$ cat src/rtl/jtvigil_gfx_arb_pkg.sv
// rtl/jtvigil_gfx_arb_pkg.sv - shared types and helpers for the graphics SDRAM arbiter
package jtvigil_gfx_arb_pkg;

  typedef enum logic [1:0] {
    IDLE     = 2'd0,
    WAIT_ACK = 2'd1,
    WAIT_DST = 2'd2
  } state_t;

  typedef logic [1:0] req_id_t;

  localparam req_id_t SCR1 = 2'd0;
  localparam req_id_t SCR2 = 2'd1;
  localparam req_id_t OBJ  = 2'd2;

  // Requester that follows id in the fixed scr1 -> scr2 -> obj -> scr1 ring
  function automatic req_id_t next_ptr(input req_id_t id);
    return (id == OBJ) ? SCR1 : req_id_t'(id + 2'd1);
  endfunction

  // First missing requester found walking the ring from ptr (ptr itself first)
  function automatic req_id_t pick_next(input req_id_t ptr, input logic [2:0] miss);
    req_id_t cand;
    req_id_t sel;
    logic    found;
    cand  = ptr;
    sel   = ptr;
    found = 1'b0;
    for (int i = 0; i < 3; i++) begin
      if (!found && miss[cand]) begin
        sel   = cand;
        found = 1'b1;
      end
      cand = next_ptr(cand);
    end
    return sel;
  endfunction

endpackage

$ cat src/rtl/jtvigil_gfx_slot.sv
// rtl/jtvigil_gfx_slot.sv - one-word ROM cache slot for a single graphics fetcher
module jtvigil_gfx_slot #(
  parameter int AW_X = 17
) (
  input  logic            clk,
  input  logic            rst,
  input  logic [AW_X-1:0] addr,
  input  logic            cs,
  input  logic            clear,
  input  logic            fill,
  input  logic [AW_X-1:0] fill_tag,
  input  logic [31:0]     fill_data,
  output logic [31:0]     data,
  output logic            ok,
  output logic            miss
);

  logic [AW_X-1:0] tag;
  logic            valid;

  // Tag/data/valid storage; a grant invalidates, a completed read refills
  always_ff @(posedge clk) begin
    if (rst) begin
      tag   <= '0;
      data  <= '0;
      valid <= 1'b0;
    end else begin
      if (clear) begin
        valid <= 1'b0;
      end
      if (fill) begin
        tag   <= fill_tag;
        data  <= fill_data;
        valid <= 1'b1;
      end
    end
  end

  // ok tracks the live address so it falls in the same cycle addr moves away
  assign ok   = cs & valid & (addr == tag);
  assign miss = cs & ~ok;

endmodule

$ cat src/rtl/jtvigil_gfx_arb.sv
// rtl/jtvigil_gfx_arb.sv - round-robin share of one SDRAM read slot among scr1, scr2 and obj
module jtvigil_gfx_arb
  import jtvigil_gfx_arb_pkg::*;
#(
  parameter int            AW        = 22,
  parameter logic [AW-1:0] SCR1_BASE = 22'h00000,
  parameter logic [AW-1:0] SCR2_BASE = 22'h20000,
  parameter logic [AW-1:0] OBJ_BASE  = 22'h60000
) (
  input  logic          clk,
  input  logic          rst,
  input  logic [16:0]   scr1_addr,
  input  logic          scr1_cs,
  output logic [31:0]   scr1_data,
  output logic          scr1_ok,
  input  logic [17:0]   scr2_addr,
  input  logic          scr2_cs,
  output logic [31:0]   scr2_data,
  output logic          scr2_ok,
  input  logic [17:0]   obj_addr,
  input  logic          obj_cs,
  output logic [31:0]   obj_data,
  output logic          obj_ok,
  output logic [AW-1:0] sdram_addr,
  output logic          sdram_req,
  input  logic          sdram_ack,
  input  logic          sdram_dst,
  input  logic [31:0]   sdram_data
);

  state_t        state;
  state_t        state_nxt;
  req_id_t       ptr;
  req_id_t       gnt_id;
  logic [17:0]   gnt_addr;
  logic [2:0]    miss;
  req_id_t       pick_id;
  logic [17:0]   pick_addr;
  logic [AW-1:0] pick_word;
  logic          grant;
  logic          fill;
  logic [2:0]    clear_v;
  logic [2:0]    fill_v;

  assign pick_id = pick_next(ptr, miss);
  assign clear_v = grant ? (3'b001 << pick_id) : 3'b000;
  assign fill_v  = fill  ? (3'b001 << gnt_id)  : 3'b000;

  jtvigil_gfx_slot #(.AW_X(17)) u_scr1 (
    .clk       (clk),
    .rst       (rst),
    .addr      (scr1_addr),
    .cs        (scr1_cs),
    .clear     (clear_v[SCR1]),
    .fill      (fill_v[SCR1]),
    .fill_tag  (gnt_addr[16:0]),
    .fill_data (sdram_data),
    .data      (scr1_data),
    .ok        (scr1_ok),
    .miss      (miss[SCR1])
  );

  jtvigil_gfx_slot #(.AW_X(18)) u_scr2 (
    .clk       (clk),
    .rst       (rst),
    .addr      (scr2_addr),
    .cs        (scr2_cs),
    .clear     (clear_v[SCR2]),
    .fill      (fill_v[SCR2]),
    .fill_tag  (gnt_addr),
    .fill_data (sdram_data),
    .data      (scr2_data),
    .ok        (scr2_ok),
    .miss      (miss[SCR2])
  );

  jtvigil_gfx_slot #(.AW_X(18)) u_obj (
    .clk       (clk),
    .rst       (rst),
    .addr      (obj_addr),
    .cs        (obj_cs),
    .clear     (clear_v[OBJ]),
    .fill      (fill_v[OBJ]),
    .fill_tag  (gnt_addr),
    .fill_data (sdram_data),
    .data      (obj_data),
    .ok        (obj_ok),
    .miss      (miss[OBJ])
  );

  // Address of the requester about to be granted; the base sum wraps at AW bits
  always_comb begin
    pick_addr = '0;
    pick_word = '0;
    case (pick_id)
      SCR1: begin
        pick_addr = {1'b0, scr1_addr};
        pick_word = SCR1_BASE + AW'(scr1_addr);
      end
      SCR2: begin
        pick_addr = scr2_addr;
        pick_word = SCR2_BASE + AW'(scr2_addr);
      end
      OBJ: begin
        pick_addr = obj_addr;
        pick_word = OBJ_BASE + AW'(obj_addr);
      end
      default: ;
    endcase
  end

  // State register
  always_ff @(posedge clk) begin
    if (rst) begin
      state <= IDLE;
    end else begin
      state <= state_nxt;
    end
  end

  // Next state; ack with dst in the same cycle completes straight from WAIT_ACK
  always_comb begin
    state_nxt = state;
    case (state)
      IDLE: begin
        if (|miss) state_nxt = WAIT_ACK;
      end
      WAIT_ACK: begin
        if (sdram_ack) state_nxt = sdram_dst ? IDLE : WAIT_DST;
      end
      WAIT_DST: begin
        if (sdram_dst) state_nxt = IDLE;
      end
      default: state_nxt = IDLE;
    endcase
  end

  // Per-state strobes: grant a missing requester from IDLE, fill on the data strobe
  always_comb begin
    grant = 1'b0;
    fill  = 1'b0;
    case (state)
      IDLE:     grant = |miss;
      WAIT_ACK: fill  = sdram_ack & sdram_dst;
      WAIT_DST: fill  = sdram_dst;
      default:  ;
    endcase
  end

  // Request port, grant bookkeeping and round-robin pointer
  always_ff @(posedge clk) begin
    if (rst) begin
      sdram_req  <= 1'b0;
      sdram_addr <= '0;
      gnt_id     <= SCR1;
      gnt_addr   <= '0;
      ptr        <= SCR1;
    end else begin
      if (grant) begin
        sdram_req  <= 1'b1;
        sdram_addr <= pick_word;
        gnt_id     <= pick_id;
        gnt_addr   <= pick_addr;
      end
      if (state == WAIT_ACK && sdram_ack) begin
        sdram_req <= 1'b0;
      end
      if (fill) begin
        ptr <= next_ptr(gnt_id);
      end
    end
  end

endmodule

$ cat config.mk
export PLATFORM = ihp-sg13g2
export DESIGN_NAME = jtvigil_gfx_arb
export DESIGN_NICKNAME = d
export VERILOG_FILES = /design/src/rtl/jtvigil_gfx_arb_pkg.sv /design/src/rtl/jtvigil_gfx_slot.sv /design/src/rtl/jtvigil_gfx_arb.sv
export SDC_FILE = /design/constraint.sdc
export NUM_CORES = 1
export LEC_CHECK = 0
export ABC_AREA = 1
export BUFFER_PORTS_ARGS = -buffer_cell sg13g2_buf_2
export CORE_ASPECT_RATIO = 0.5
export CORE_MARGIN = 24
export CORE_UTILIZATION = 40
export CTS_CLUSTER_SIZE = 6
export DETAILED_ROUTE_END_ITERATION = 12
export GPL_TIMING_DRIVEN = 0
export SYNTH_ARGS = -nofsm -noshare
export SYNTH_HDL_FRONTEND = slang
export SYNTH_SLANG_ARGS = --single-unit
export TNS_END_PERCENT = 30
$ cat constraint.sdc
create_clock -name clk -period 3.2 [get_ports clk]
set_clock_uncertainty 0.2 [all_clocks]
set_input_delay 0.16 -clock clk [delete_from_list [all_inputs] [get_ports clk]]
set_output_delay 0.16 -clock clk [all_outputs]
set_load 0.05 [all_outputs]
After elaboration in Yosys (flattened, before gate mapping)
Cells that the tools add are included.
{"block": "classes", "eq_ne": 13, "muxes": 30, "order_cmp": 3, "n_bitwise": 13, "n_reduce_logical": 13, "add_sub_neg": 5, "shift": 2}
{"op": "one-hot mux 20 bit (3 select lines)", "n": 1}
{"op": "one-hot mux 18 bit (3 select lines)", "n": 1}
{"op": "== test 18 bit", "n": 2}
{"op": "adder 19 x 18 -> 20 bit (first input constant)", "n": 1}
{"op": "adder 18 x 18 -> 19 bit (first input constant)", "n": 1}
{"op": "2-to-1 mux 2 bit", "n": 9}
{"op": "== test 17 bit", "n": 1}
{"op": "2-to-1 mux 1 bit", "n": 12}
{"op": "bitwise AND 1 bit", "n": 10}
{"op": "== test 2 bit (second input constant)", "n": 5}
{"op": "< comparator 2 x 3 -> 1 bit (second input constant)", "n": 3}
{"op": "adder 2 x 1 -> 2 bit (second input constant)", "n": 3}
{"op": "binary-select mux 1 bit (select 2 bit)", "n": 3}
{"op": "2-to-1 mux 3 bit", "n": 2}
{"op": "inequality test 2 bit (second input constant)", "n": 3}
{"op": "one-hot mux 2 bit (3 select lines)", "n": 1}
{"op": "nonzero test 2 bit", "n": 3}
{"op": "<< shifter 1 x 2 -> 3 bit (first input constant)", "n": 2}
{"op": "== test 2 x 1 -> 1 bit (second input constant)", "n": 2}
{"op": "logical NOT 2 bit", "n": 2}
{"op": "logical AND 1 bit", "n": 3}
{"op": "NOT 1 bit", "n": 3}
{"op": "AND reduction 3 bit", "n": 1}
{"op": "OR reduction 3 bit", "n": 1}
{"op": "3 further kinds", "n": 4}
{"block": "totals", "word_cells": 94, "inputBits": 92, "register_bits": 199, "out_inout_bits": 122}

Longest topological paths before layout
Gate-level depths: netlist (run 1).
{"block": "depth", "word_depth": 17, "depth_mapped": 19, "mapped_depth_nobuf": 18}

Modules after synthesis
Synthesis (run 1) repeated with hierarchy kept, for this count alone.
{"block": "hier_totals", "hier_cells": 1139, "hier_area_um2": 16819.5}
{"mod": "jtvigil_gfx_slot (u_obj ...)", "n_inst": 2, "area_per_inst_um2": 4439.8, "cells_each": 284, "seq_area_each_um2": 2498.4}
{"mod": "jtvigil_gfx_slot (u_scr1)", "n_inst": 1, "area_per_inst_um2": 4354.6, "cells_each": 277, "seq_area_each_um2": 2449.4}
{"mod": "jtvigil_gfx_arb", "n_inst": 1, "area_per_inst_um2": 3585.3, "cells_each": 294, "seq_area_each_um2": 1371.7}

Worst setup path before layout (run 1)
Ideal clock, no wire load.
{"block": "synth_path", "path_type": "flip-flop to flip-flop", "start": "reg u_scr1.tag[15]", "end": "reg gnt_addr[13]", "period_less_slack_ps": 1834, "required_time_ps": 2878, "arrival_ps": 1512, "path_buffers": 2, "setup_slack_ps": 1366, "setup_time_ps": 122, "stages_incl_launch_ff": 19, "cell_sequence": "dfrbpq_1 inv_2 nand2_1 nand2_1 nor2_2 nand2_2 nor2_2 nand3_1 nand3_1 nand2_2 nor2b_2 nand2_1 nand3_1 nand3_1 buf_4 nor2_2 buf_8 a21oi_2 a21oi_2"}
{"block": "synth_between", "elab_chain_cells": 15, "elab_cells_between_ends": 24, "cone_classes": "3 x eq/ne; 12 x mux; 3 x bitwise; 6 x reduce/logical"}
{"item": "from (decl)", "line_no": "jtvigil_gfx_slot.sv:18", "rtl": "logic [AW_X-1:0] tag;"}
{"item": "from (signal assigned)", "line_no": "jtvigil_gfx_slot.sv:32", "rtl": "tag <= fill_tag;"}
{"item": "== test 17 bit (*)", "line_no": "jtvigil_gfx_slot.sv:40", "rtl": "assign ok = cs & valid & (addr == tag);"}
{"item": "bitwise AND 1 bit (*)", "line_no": "jtvigil_gfx_slot.sv:40"}
{"item": "NOT 1 bit (*)", "line_no": "jtvigil_gfx_slot.sv:41", "rtl": "assign miss = cs & ~ok;"}
{"item": "bitwise AND 1 bit (*)", "line_no": "jtvigil_gfx_slot.sv:41"}
{"item": "binary-select mux 1 bit (select 2 bit)", "line_no": "jtvigil_gfx_arb_pkg.sv:30", "rtl": "if (!found && miss[cand]) begin"}
{"item": "2-to-1 mux 1 bit (not written as such)", "line_no": "jtvigil_gfx_arb_pkg.sv:30"}
{"item": "2-to-1 mux 1 bit", "line_no": "jtvigil_gfx_arb_pkg.sv:30"}
{"item": "logical NOT 1 bit", "line_no": "jtvigil_gfx_arb_pkg.sv:30"}
{"item": "logical AND 1 bit", "line_no": "jtvigil_gfx_arb_pkg.sv:30"}
{"item": "2-to-1 mux 1 bit", "line_no": "jtvigil_gfx_arb_pkg.sv:30"}
{"item": "logical NOT 1 bit", "line_no": "jtvigil_gfx_arb_pkg.sv:30"}
{"item": "logical AND 1 bit", "line_no": "jtvigil_gfx_arb_pkg.sv:30"}
{"item": "2-to-1 mux 2 bit", "line_no": "jtvigil_gfx_arb_pkg.sv:30"}
{"item": "== test 2 bit, or another cell as far along", "line_no": "jtvigil_gfx_arb.sv:95", "rtl": "case (pick_id)"}
{"item": "one-hot mux 18 bit (3 select lines)", "line_no": "jtvigil_gfx_arb.sv:95"}
{"item": "to (signal assigned)", "line_no": "jtvigil_gfx_arb.sv:163", "rtl": "gnt_addr <= pick_addr;"}
{"item": "to (decl)", "line_no": "jtvigil_gfx_arb.sv:35", "rtl": "logic [17:0] gnt_addr;"}
Mark *: on every way between the ends. The rest lies on a longest branch, timed or not. The select of a mux whose other input is x is not followed.
A chain may end at the register's enable or synchronous reset.

Worst setup path in the final report (run 1)
{"block": "layout_path", "start": "in scr2_addr[17]", "end": "reg gnt_addr[12]"}
{"block": "layout_between", "elab_chain_cells": 15, "elab_cells_between_ends": 24, "cone_classes": "3 x eq/ne; 12 x mux; 3 x bitwise; 6 x reduce/logical"}
{"item": "from (decl)", "line_no": "jtvigil_gfx_arb.sv:16", "rtl": "input logic [17:0] scr2_addr,"}
{"item": "== test 18 bit (*)", "line_no": "jtvigil_gfx_slot.sv:40"}
{"item": "bitwise AND 1 bit (*)", "line_no": "jtvigil_gfx_slot.sv:40"}
{"item": "NOT 1 bit (*)", "line_no": "jtvigil_gfx_slot.sv:41"}
{"item": "bitwise AND 1 bit (*)", "line_no": "jtvigil_gfx_slot.sv:41"}
{"item": "binary-select mux 1 bit (select 2 bit)", "line_no": "jtvigil_gfx_arb_pkg.sv:30"}
{"item": "2-to-1 mux 1 bit (not written as such)", "line_no": "jtvigil_gfx_arb_pkg.sv:30"}
{"item": "2-to-1 mux 1 bit", "line_no": "jtvigil_gfx_arb_pkg.sv:30"}
{"item": "logical NOT 1 bit", "line_no": "jtvigil_gfx_arb_pkg.sv:30"}
{"item": "logical AND 1 bit", "line_no": "jtvigil_gfx_arb_pkg.sv:30"}
{"item": "2-to-1 mux 1 bit", "line_no": "jtvigil_gfx_arb_pkg.sv:30"}
{"item": "logical NOT 1 bit", "line_no": "jtvigil_gfx_arb_pkg.sv:30"}
{"item": "logical AND 1 bit", "line_no": "jtvigil_gfx_arb_pkg.sv:30"}
{"item": "2-to-1 mux 2 bit", "line_no": "jtvigil_gfx_arb_pkg.sv:30"}
{"item": "== test 2 bit, or another cell as far along", "line_no": "jtvigil_gfx_arb.sv:95"}
{"item": "one-hot mux 18 bit (3 select lines)", "line_no": "jtvigil_gfx_arb.sv:95"}
Marks and branches as above.

==> results.cfg, run 1 <==
[sta]
hold_viol_final = 0
setup_viol = 0
drv_fanout = 1
slew_viol_final = 0
period_share = 0.961
rsz0062_at_grt = yes
slew_headroom = 0.884
min_period_ns = 3.08
fmax_ghz = 0.325
tightest_slew_ns = 0.291

[floorplanning]
fp-row-count = 38
coreArea_mm2 = 0.0421
taps = 0
die_width_um = 341
start_util = 0.408
die_h_um = 195
die_area_mm2 = 0.0663
ios = 214

[clocking]
cts_tree = done
clockBufferDepth = 3
clock_sinks = 180
cts_made_buffers = 49
insertion_delay_ns = 0.29
root_buffer = buf_16
clk_pin_slew_ns = 0.02
htree_levels = 5

[drt]
wl_per_cell_um = 29.4
vias = 10000
drt-metal2-wl_um = 27600
first_pass_iters = 5
vias_per_cell = 5.67
wl_metal3_um = 20700
wl_metal4_um = 3360
ant_nets = 0
drt_iter0_drc = 674
drc = 0
routed_wl_um = 51900

[finish]
n_fill_cell = 2277
diodes = 0
layout.nets = 1846
syn_to_final_growth_pct = 42.5
final_layout_size_suffix_gt1_frac = 0.207
final_util = 0.582

[grt]
antenna_found_initial = 0
track_usage = 0.100
grt_max_degree = 17
overflow = 0
grt_busiest_layer = Metal2
use_metal2 = 0.258
grtUsagemetal4 = 0.00762
grt_pass1_wl_um = 76300
first_global_vias = 9940
use_metal3 = 0.147

[synth]
netlist.area_leader.share = 0.514
yosysWarnings = 1
ys_types = 31
synthesis.area_mm2 = 0.0172
synthTopCellsByArea = dfrbpq_1, a21oi_1, o21ai_1, inv_1, nand2_1
syn_inst = 1169
yosysSeqAreaShare = 0.514
synth_ff_type = dfrbpq_1
postSynthAreaPerCell_um2 = 14.7
yosys.area.top_type = dfrbpq_1
ys_ff_latch = 180

[flow_run]
max_cap_violations = 0

[setup_path]
worst-setup-path-type = input port to flip-flop
cp_cell_sequence = dlygate4sd3_1 -> buf_2 -> inv_4 -> nor2_2 -> nor2_1 -> nand3_1 -> nor2_1 -> nand3_1 -> nand3_1 -> nand2_2 -> nor2b_2 -> nand2_1 -> nand3_1 -> nand3_1 -> buf_8 -> nor2_2 -> nand3_1 -> nand2_1 -> dlygate4sd3_1 -> nor2_1 -> dlygate4sd3_1 -> nor2b_1
cp.required_ns = 3.17
path_max_fanout = 8
cpPeakStageDelay_ns = 0.38
reg2reg_depth = 21
rrSetupSlack_ns = 0.25
critical-path-slowest-cell = dlygate4sd3_1
worstSetupStartpoint = scr2_addr[17]
critical_path_buf_inv_count = 6
crit_top_cell = nand3_1
r2r-start = u_scr1.valid
endpoint_kind = flip-flop
r2r_end = gnt_addr[12]
path_delay_family = simple AND/OR/NAND/NOR gates
crit_arrival_ns = 3.05
start_kind = input port

[power]
total_power_mw = 7.17
ir_drop_v = 0.00598
p_per_area_mw_per_mm2 = 293
power_leakage_nw = 1270

[hold_path]
min-delay-start = u_scr2.data[24]
hold_end = u_scr2.data[24]
min_path_type = flip-flop to flip-flop
holdPathStages = 2

[placement]
post-dp-hpwl_um = 41800
io_buffers = 211
gp_congestion = 0.515

[status]
status = finished with violations
violations = fanout limit
==> registers in the layout (all words and copies together) (netlist names), 3 cells and up <==
name,cells
sdram_addr,3
u_scr2.tag,18
u_scr1.tag,17
gnt_addr,18
u_obj.data,32
u_scr1.data,32
u_obj.tag,18
u_scr2.data,32
==> cell families (layout without fill, tap and decap cells) <==
| logic type | count (synthesis) | after routing | share of synthesized area |
|---|---|---|---|
| AO/OA/AOI/OAI | 391 | 391 | 0.214 |
| XOR/XNOR | 25 | 25 | 0.0211 |
| buffers and inverters | 288 | 703 | 0.107 |
| flip-flops | 180 | 180 | 0.514 |
| other | 2 | 182 | 0.000845 |
| AND/OR/NAND/NOR | 283 | 283 | 0.143 |
==> placed cells by master, fill, tap and decap left out, types with 49 or more instances in the layout <==
cell           instances
dfrbpq_1             180
tiehi                180
nor2_1                58
buf_16                49
dlygate4sd3_1         82
o21ai_1              180
buf_2                216
a21oi_1              183
nand2_1               81
buf_1                136
inv_1                189
==> repair_timing <==
| action | CTS | global route |
|---|---|---|
| endpoints found under the hold margin | 122 | 0 |
| setup buffers | 0 | 1 |
| resized for setup | 0 | 1 |
| hold buffers | 82 | 0 |
| setup endpoints to repair | 0 | 10 |
==> worst max path at each step <==
stage                   end  depth (start not counted)  slack [ns]
5_1_grt        gnt_addr[12]                         23       -0.01
3_5_place_dp   gnt_addr[13]                         20        0.35
3_3_place_gp    gnt_addr[9]                         18        0.85
2_1_floorplan  gnt_addr[13]                         18        1.37
4_1_cts        gnt_addr[16]                         21        0.14
6_report       gnt_addr[12]                         22        0.12
==> cell usage after synthesis, types with 5 or more instances <==
library cell  count
nor2b_1           9
xnor2_1          11
nand3_1          42
o21ai_1         180
nand4_1          16
nor2_1           58
a22oi_1           7
nand2_2          26
inv_2            22
nor4_1            5
nand2_1          81
nor2_2           20
inv_1           177
xor2_1           14
buf_1            77
nand2b_1          6
dfrbpq_1        180
a21oi_1         183
nor3_1           11
a21oi_2          20
==> power breakdown <==
group          switching [mW]  internal, mW
sequential             0.0783          3.19
clock                   0.888          2.23
combinational           0.497         0.293
==> per-stage QoR <==
step / cell area (um^2) / hold WS (ns) / setup TNS (ns) / setup slack, ns / std cells
6_report: 24500 / 0.0842 / 0 / 0.124 / 1764
5_1_grt: 24500 / 0.0890 / -0.0125 / -0.0125 / 1764
4_1_cts: 24500 / 0.0356 / 0 / 0.143 / 1763
3_5_place_dp: 20800 / 0.0778 / 0 / 0.349 / 1620
3_3_place_gp: 20400 / 0.0768 / 0 / 0.848 / 1560
2_1_floorplan: 18500 / 0.0705 / 0 / 1.37 / 1349
==> final cells by class <==
type	instances	area, um^2	share of cell area
clock buffers	49	2220	0.0908
plain buffers	85	671	0.0274
flip-flops and latches	180	8820	0.360
repair buffers	354	3710	0.151
tie cells	182	1320	0.0540
clock inverters	12	65.3	0.00267
multi-input cells	699	6500	0.266
inverters	203	1170	0.0477
==> worst register-to-register path: stages (launching register included) <==
cell           delay [ns]
dfrbpq_1             0.25
nand2_2              0.07
inv_2                0.05
nand2_2              0.05
nor2_2               0.06
nand2_2              0.05
nor2_2               0.05
nand3_1              0.21
nand3_1              0.12
nand2_2              0.07
nor2b_2              0.09
nand2_1              0.11
nand3_1              0.08
nand3_1              0.12
buf_8                0.12
nor2_2               0.12
nand3_1              0.10
nand2_1              0.06
dlygate4sd3_1        0.38
nor2_1               0.04
dlygate4sd3_1        0.37
nor2b_1              0.05
==> routing by layer <==
metal / part of all wire / up-vias
Metal3: 0.40 / 446
Metal4: 0.065 / 4
Metal2: 0.53 / 4609
Metal5: 0.0021 / -
Metal1: - / 4941
Note: power is estimated with default switching activity, not from simulation.
==> inputs of run 2 (changes only) <==
--- a/config.mk
+++ b/config.mk
@@ -13,6 +13,7 @@
 export CTS_CLUSTER_SIZE = 6
 export DETAILED_ROUTE_END_ITERATION = 12
 export GPL_TIMING_DRIVEN = 0
+export REMOVE_ABC_BUFFERS = 1
 export SYNTH_ARGS = -nofsm -noshare
 export SYNTH_HDL_FRONTEND = slang
 export SYNTH_SLANG_ARGS = --single-unit
==> results.cfg, run 2 (same netlist as run 1, synthesis figures left out) <==
[sta]
slew_viol_final = 0
tightest_slew_ns = 0.316
period_share = 0.956
rsz0062_at_grt = no
min_period_ns = 3.06
fmax_ghz = 0.327
setup_viol = 0
setup_slack_ns = 0.142
holdWs_ns = 0.0496
drv_fanout = 1
slew_headroom = 0.874
hold_viol_final = 0

[hold_path]
holdPathStages = 5
min_path_type = input port to flip-flop
min-delay-start = scr1_addr[0]
hold_end = gnt_addr[0]

[placement]
dp_slack_ns = 0.124
dp_cells = 1574
io_buffers = 211
post-dp-hpwl_um = 37500
gp_congestion = 0.508

[setup_path]
critical-path-slowest-cell = dlygate4sd3_1
critical_path_buf_inv_count = 5
r2r_end = gnt_addr[16]
reg2reg_depth = 16
worstSetupStartpoint = scr2_addr[8]
endpoint_kind = flip-flop
path_max_fanout = 8
rrSetupSlack_ns = 0.24
cp_cell_sequence = dlygate4sd3_1 -> buf_2 -> xnor2_1 -> nand3_1 -> nor2_1 -> nand3_1 -> nand3_1 -> nand3_1 -> nor2_1 -> nand3_1 -> nand3_1 -> buf_1 -> nand2_2 -> buf_1 -> nor2_1 -> a21oi_1 -> dlygate4sd3_1 -> a21oi_2
cpPeakStageDelay_ns = 0.42
path_delay_family = buffers and inverters
r2r-start = u_scr2.tag[8]
cp.required_ns = 3.17
start_kind = input port
crit_arrival_ns = 3.03
worst-setup-path-type = input port to flip-flop
crit_top_cell = nand3_1

[status]
status = finished with violations
violations = fanout limit

[grt]
grt_max_degree = 17
track_usage = 0.0912
overflow = 0
antenna_found_initial = 0
first_global_vias = 9238
grt_pass1_wl_um = 69700

[drt]
routed_wl_um = 47200
drc = 0
vias_per_cell = 5.49
first_pass_iters = 5
wl_per_cell_um = 27.4
vias = 9470
drt_iter0_drc = 617
ant_nets = 0

[clocking]
cts_made_buffers = 49
insertion_delay_ns = 0.29
root_buffer = buf_16
cts_tree = done
clockBufferDepth = 3
clock_sinks = 180
clk_pin_slew_ns = 0.02
htree_levels = 5

[floorplanning]
coreArea_mm2 = 0.0421
fp-row-count = 38
die_area_mm2 = 0.0663
die_h_um = 195
die_width_um = 341
start_util = 0.408
ios = 214
taps = 0

[power]
p_per_area_mw_per_mm2 = 293
power_leakage_nw = 1290
ir_drop_v = 0.00555

[finish]
stdcell_count = 1724
final_common_cell = buf_2
mostFrequentLayoutCells = buf_2, inv_1, a21oi_1
diodes = 0
final_layout_size_suffix_gt1_frac = 0.209
layout.nets = 1806
syn_to_final_growth_pct = 40.8
n_fill_cell = 2307
reg_top3 = u_obj.data x32, u_scr1.data x32, u_scr2.data x32

[flow_run]
max_cap_violations = 0
-- run 2: final cells by class --
type                       instances  area, um^2  share of cell area
sequential                       180        8820               0.365
tie                              182        1320              0.0546
multi-input combinational        699        6500               0.269
inverter                         203        1170              0.0483
clock inverter                    12        65.3             0.00270
clock buffer                      49        2220              0.0919
timing repair buffer             399        4080               0.169
-- run 2: worst max path at each step --
| stage | to | slack, ns | cells past startpoint |
|---|---|---|---|
| 6_report | gnt_addr[16] | 0.14 | 18 |
| 5_1_grt | gnt_addr[14] | 0.01 | 18 |
| 4_1_cts | gnt_addr[0] | 0.07 | 20 |
| 3_5_place_dp | u_scr2.valid | 0.12 | 18 |
| 3_3_place_gp | u_scr2.tag[1] | -1.78 | 8 |
| 2_1_floorplan | u_scr2.data[0] | -0.05 | 8 |
-- run 2: power breakdown --
part | internal [mW] | switching (mW) | total (mW)
Clock | 2.23 | 0.880 | 3.11
Combinational | 0.255 | 0.478 | 0.733
Sequential | 3.19 | 0.0632 | 3.25
Total | 5.67 | 1.42 | 7.09
-- run 2: repair_timing --
item / CTS / global route
hold buffers: 87 / 0
endpoints found under the setup margin: 0 / 16
hold endpoints to repair: 126 / 0
gates resized for setup: 0 / 3
setup buffers: 0 / 3
-- run 2: metal layers --
layer | vias to the layer above | track usage | wire, um
Metal1 | 4854 | - | -
Metal2 | 4283 | 0.245 | 27000
Metal3 | 324 | 0.127 | 17800
Metal4 | 9 | 0.00502 | 2360
Metal5 | - | 0 | 71
-- run 2: through the flow --
stage          setup TNS, ns   util  power [mW]  instance area (um^2)
2_1_floorplan          -4.00      -        3.68                 17800
3_3_place_gp         -259.05  0.469        3.94                 19700
3_5_place_dp               0  0.486        3.91                 20400
4_1_cts                    0  0.574        7.11                 24100
5_1_grt                    0  0.575        7.29                 24200
6_report                   0  0.575        7.09                 24200
-- run 2: worst register-to-register path, delay by kind of cell, from the launching register on --
family / cells / stage delay (ns)
simple gates: 10 / 1.26
buf+inv: 3 / 0.83
xor+xnor: 1 / 0.22
flops: 1 / 0.19
compound gates: 2 / 0.11
==> inputs of run 3 (changes only) <==
--- a/config.mk
+++ b/config.mk
@@ -7,7 +7,7 @@
 export LEC_CHECK = 0
 export ABC_AREA = 1
 export BUFFER_PORTS_ARGS = -buffer_cell sg13g2_buf_2
-export CORE_ASPECT_RATIO = 0.5
+export CORE_ASPECT_RATIO = 0.7
 export CORE_MARGIN = 24
 export CORE_UTILIZATION = 40
 export CTS_CLUSTER_SIZE = 6
==> constraint.sdc (replaced) <==
create_clock -name clk -period 3.2 [get_ports clk]
set_clock_uncertainty 0.2 [all_clocks]
set_input_delay 0.64 -clock clk [delete_from_list [all_inputs] [get_ports clk]]
set_output_delay 0.64 -clock clk [all_outputs]
set_load 0.05 [all_outputs]
==> results.cfg, run 3 (same netlist as run 1, synthesis figures left out) <==
[hold_path]
min_path_type = flip-flop to flip-flop
min-delay-start = u_scr1.data[13]

[floorplanning]
fp-row-count = 45
die_width_um = 296
start_util = 0.408
coreArea_mm2 = 0.0420
ios = 214
taps = 0
die_h_um = 221
die_area_mm2 = 0.0654

[status]
violations = fanout limit
status = finished with violations

[grt]
antenna_found_initial = 0
grt_pass1_wl_um = 68700
first_global_vias = 9202
overflow = 0
grt_max_degree = 17
track_usage = 0.0932

[sta]
rsz0062_at_grt = no
period_share = 0.956
min_period_ns = 3.06
slew_headroom = 0.858
holdWs_ns = 0.0837
setup_viol = 0
hold_viol_final = 0
tightest_slew_ns = 0.357
drv_fanout = 1
fmax_ghz = 0.327
slew_viol_final = 0
setup_slack_ns = 0.142

[setup_path]
worstSetupStartpoint = scr1_cs
worst-setup-path-type = input port to flip-flop
rrSetupSlack_ns = 0.28
crit_arrival_ns = 3.11
endpoint_kind = flip-flop
path_max_fanout = 8
r2r-start = u_scr1.tag[10]
cp.required_ns = 3.25
start_kind = input port

[clocking]
root_buffer = buf_8
cts_tree = done
insertion_delay_ns = 0.38
cts_made_buffers = 49
clk_pin_slew_ns = 0.03
hold_buffers = 0
clockBufferDepth = 3
htree_levels = 5
clock_sinks = 180

[finish]
syn_to_final_growth_pct = 28.5
stdcell_count = 1641
diodes = 0
final_layout_size_suffix_gt1_frac = 0.219
mostFrequentLayoutCells = buf_2, inv_1, a21oi_1
final_util = 0.525
layout.nets = 1723
final_common_cell = buf_2
reg_top3 = u_obj.data x32, u_scr1.data x32, u_scr2.data x32

[drt]
drt_iter0_drc = 462
vias = 8966
first_pass_iters = 4
wl_per_cell_um = 28.7
drc = 0
vias_per_cell = 5.46
routed_wl_um = 47100
ant_nets = 0

[power]
seqPwrFrac = 0.529
total_power_mw = 6.14
pwr-share-comb = 0.108
switching_share = 0.207
p_int_mw = 4.87
p_per_area_mw_per_mm2 = 278
power_leakage_nw = 1360
clockPowerShare = 0.363
power_switching_mw = 1.27
ir_drop_v = 0.00735

[placement]
io_buffers = 211
dp_slack_ns = -0.367
dp_cells = 1575
gp_congestion = 0.534
post-dp-hpwl_um = 38800

[flow_run]
max_cap_violations = 0
-- run 3: path summary, 6_finish.rpt --
path | endpoint | cells after the start
setup reg to reg | gnt_addr[3] | 16
setup / recovery | gnt_addr[3] | 20
hold / removal | u_scr1.data[13] | 2
hold reg to reg | u_scr1.data[13] | 2
-- run 3: area by class of cell --
type	count	area, um^2
Sequential cell	180	8820
Timing Repair Buffer	316	2690
Multi-Input combinational cell	699	6500
Inverter	203	1170
Clock buffer	49	1500
Fill cell	2445	20000
Clock inverter	12	65.3
Tie cell	182	1320
-- run 3: power by group through the flow --
stage	Sequential (mW)	Combinational [mW]	Clock, mW
6_report	3.25	0.661	2.23
5_1_grt	3.26	0.723	2.36
4_1_cts	3.25	0.653	2.26
3_5_place_dp	3.28	0.650	0
3_3_place_gp	3.28	0.679	0
2_1_floorplan	3.37	0.307	0
-- run 3: per-layer routing --
| metal | wire, um | up-vias | GRT usage |
|---|---|---|---|
| Metal1 | - | 4683 | - |
| Metal2 | 24100 | 4052 | 0.221 |
| Metal3 | 21600 | 225 | 0.157 |
| Metal4 | 1380 | 6 | 0.00179 |
| Metal5 | 111 | - | 0.000311 |
-- run 3: worst max-delay path, cell delays in order --
cell and delay, ns:
buf_2 0.10, nand2_2 0.07, inv_2 0.05, nand2_2 0.05, nor2_2 0.06, nand2_2 0.05
nor2_2 0.06, nand3_1 0.27, nand3_1 0.14, nand2_2 0.08, nor2b_2 0.10, nand2_1 0.10
nand3_1 0.06, nand3_1 0.12, buf_1 0.21, nor2_2 0.12, buf_1 0.33, buf_2 0.26
a21oi_1 0.15, a21oi_1 0.09
-- run 3: what timing repair did --
action,CTS,global route
endpoints found under the setup margin,0,13
gates resized for setup,0,2
setup buffers,0,5
-- run 3: metrics by stage --
| stage | cell area [um^2] | TNS (ns) |
|---|---|---|
| after floorplan | 17800 | -69.30 |
| after global placement | 19700 | -367.62 |
| after detailed placement | 20400 | -3.92 |
| after CTS | 22000 | 0 |
| after global routing | 22100 | 0 |
| final | 22100 | 0 |
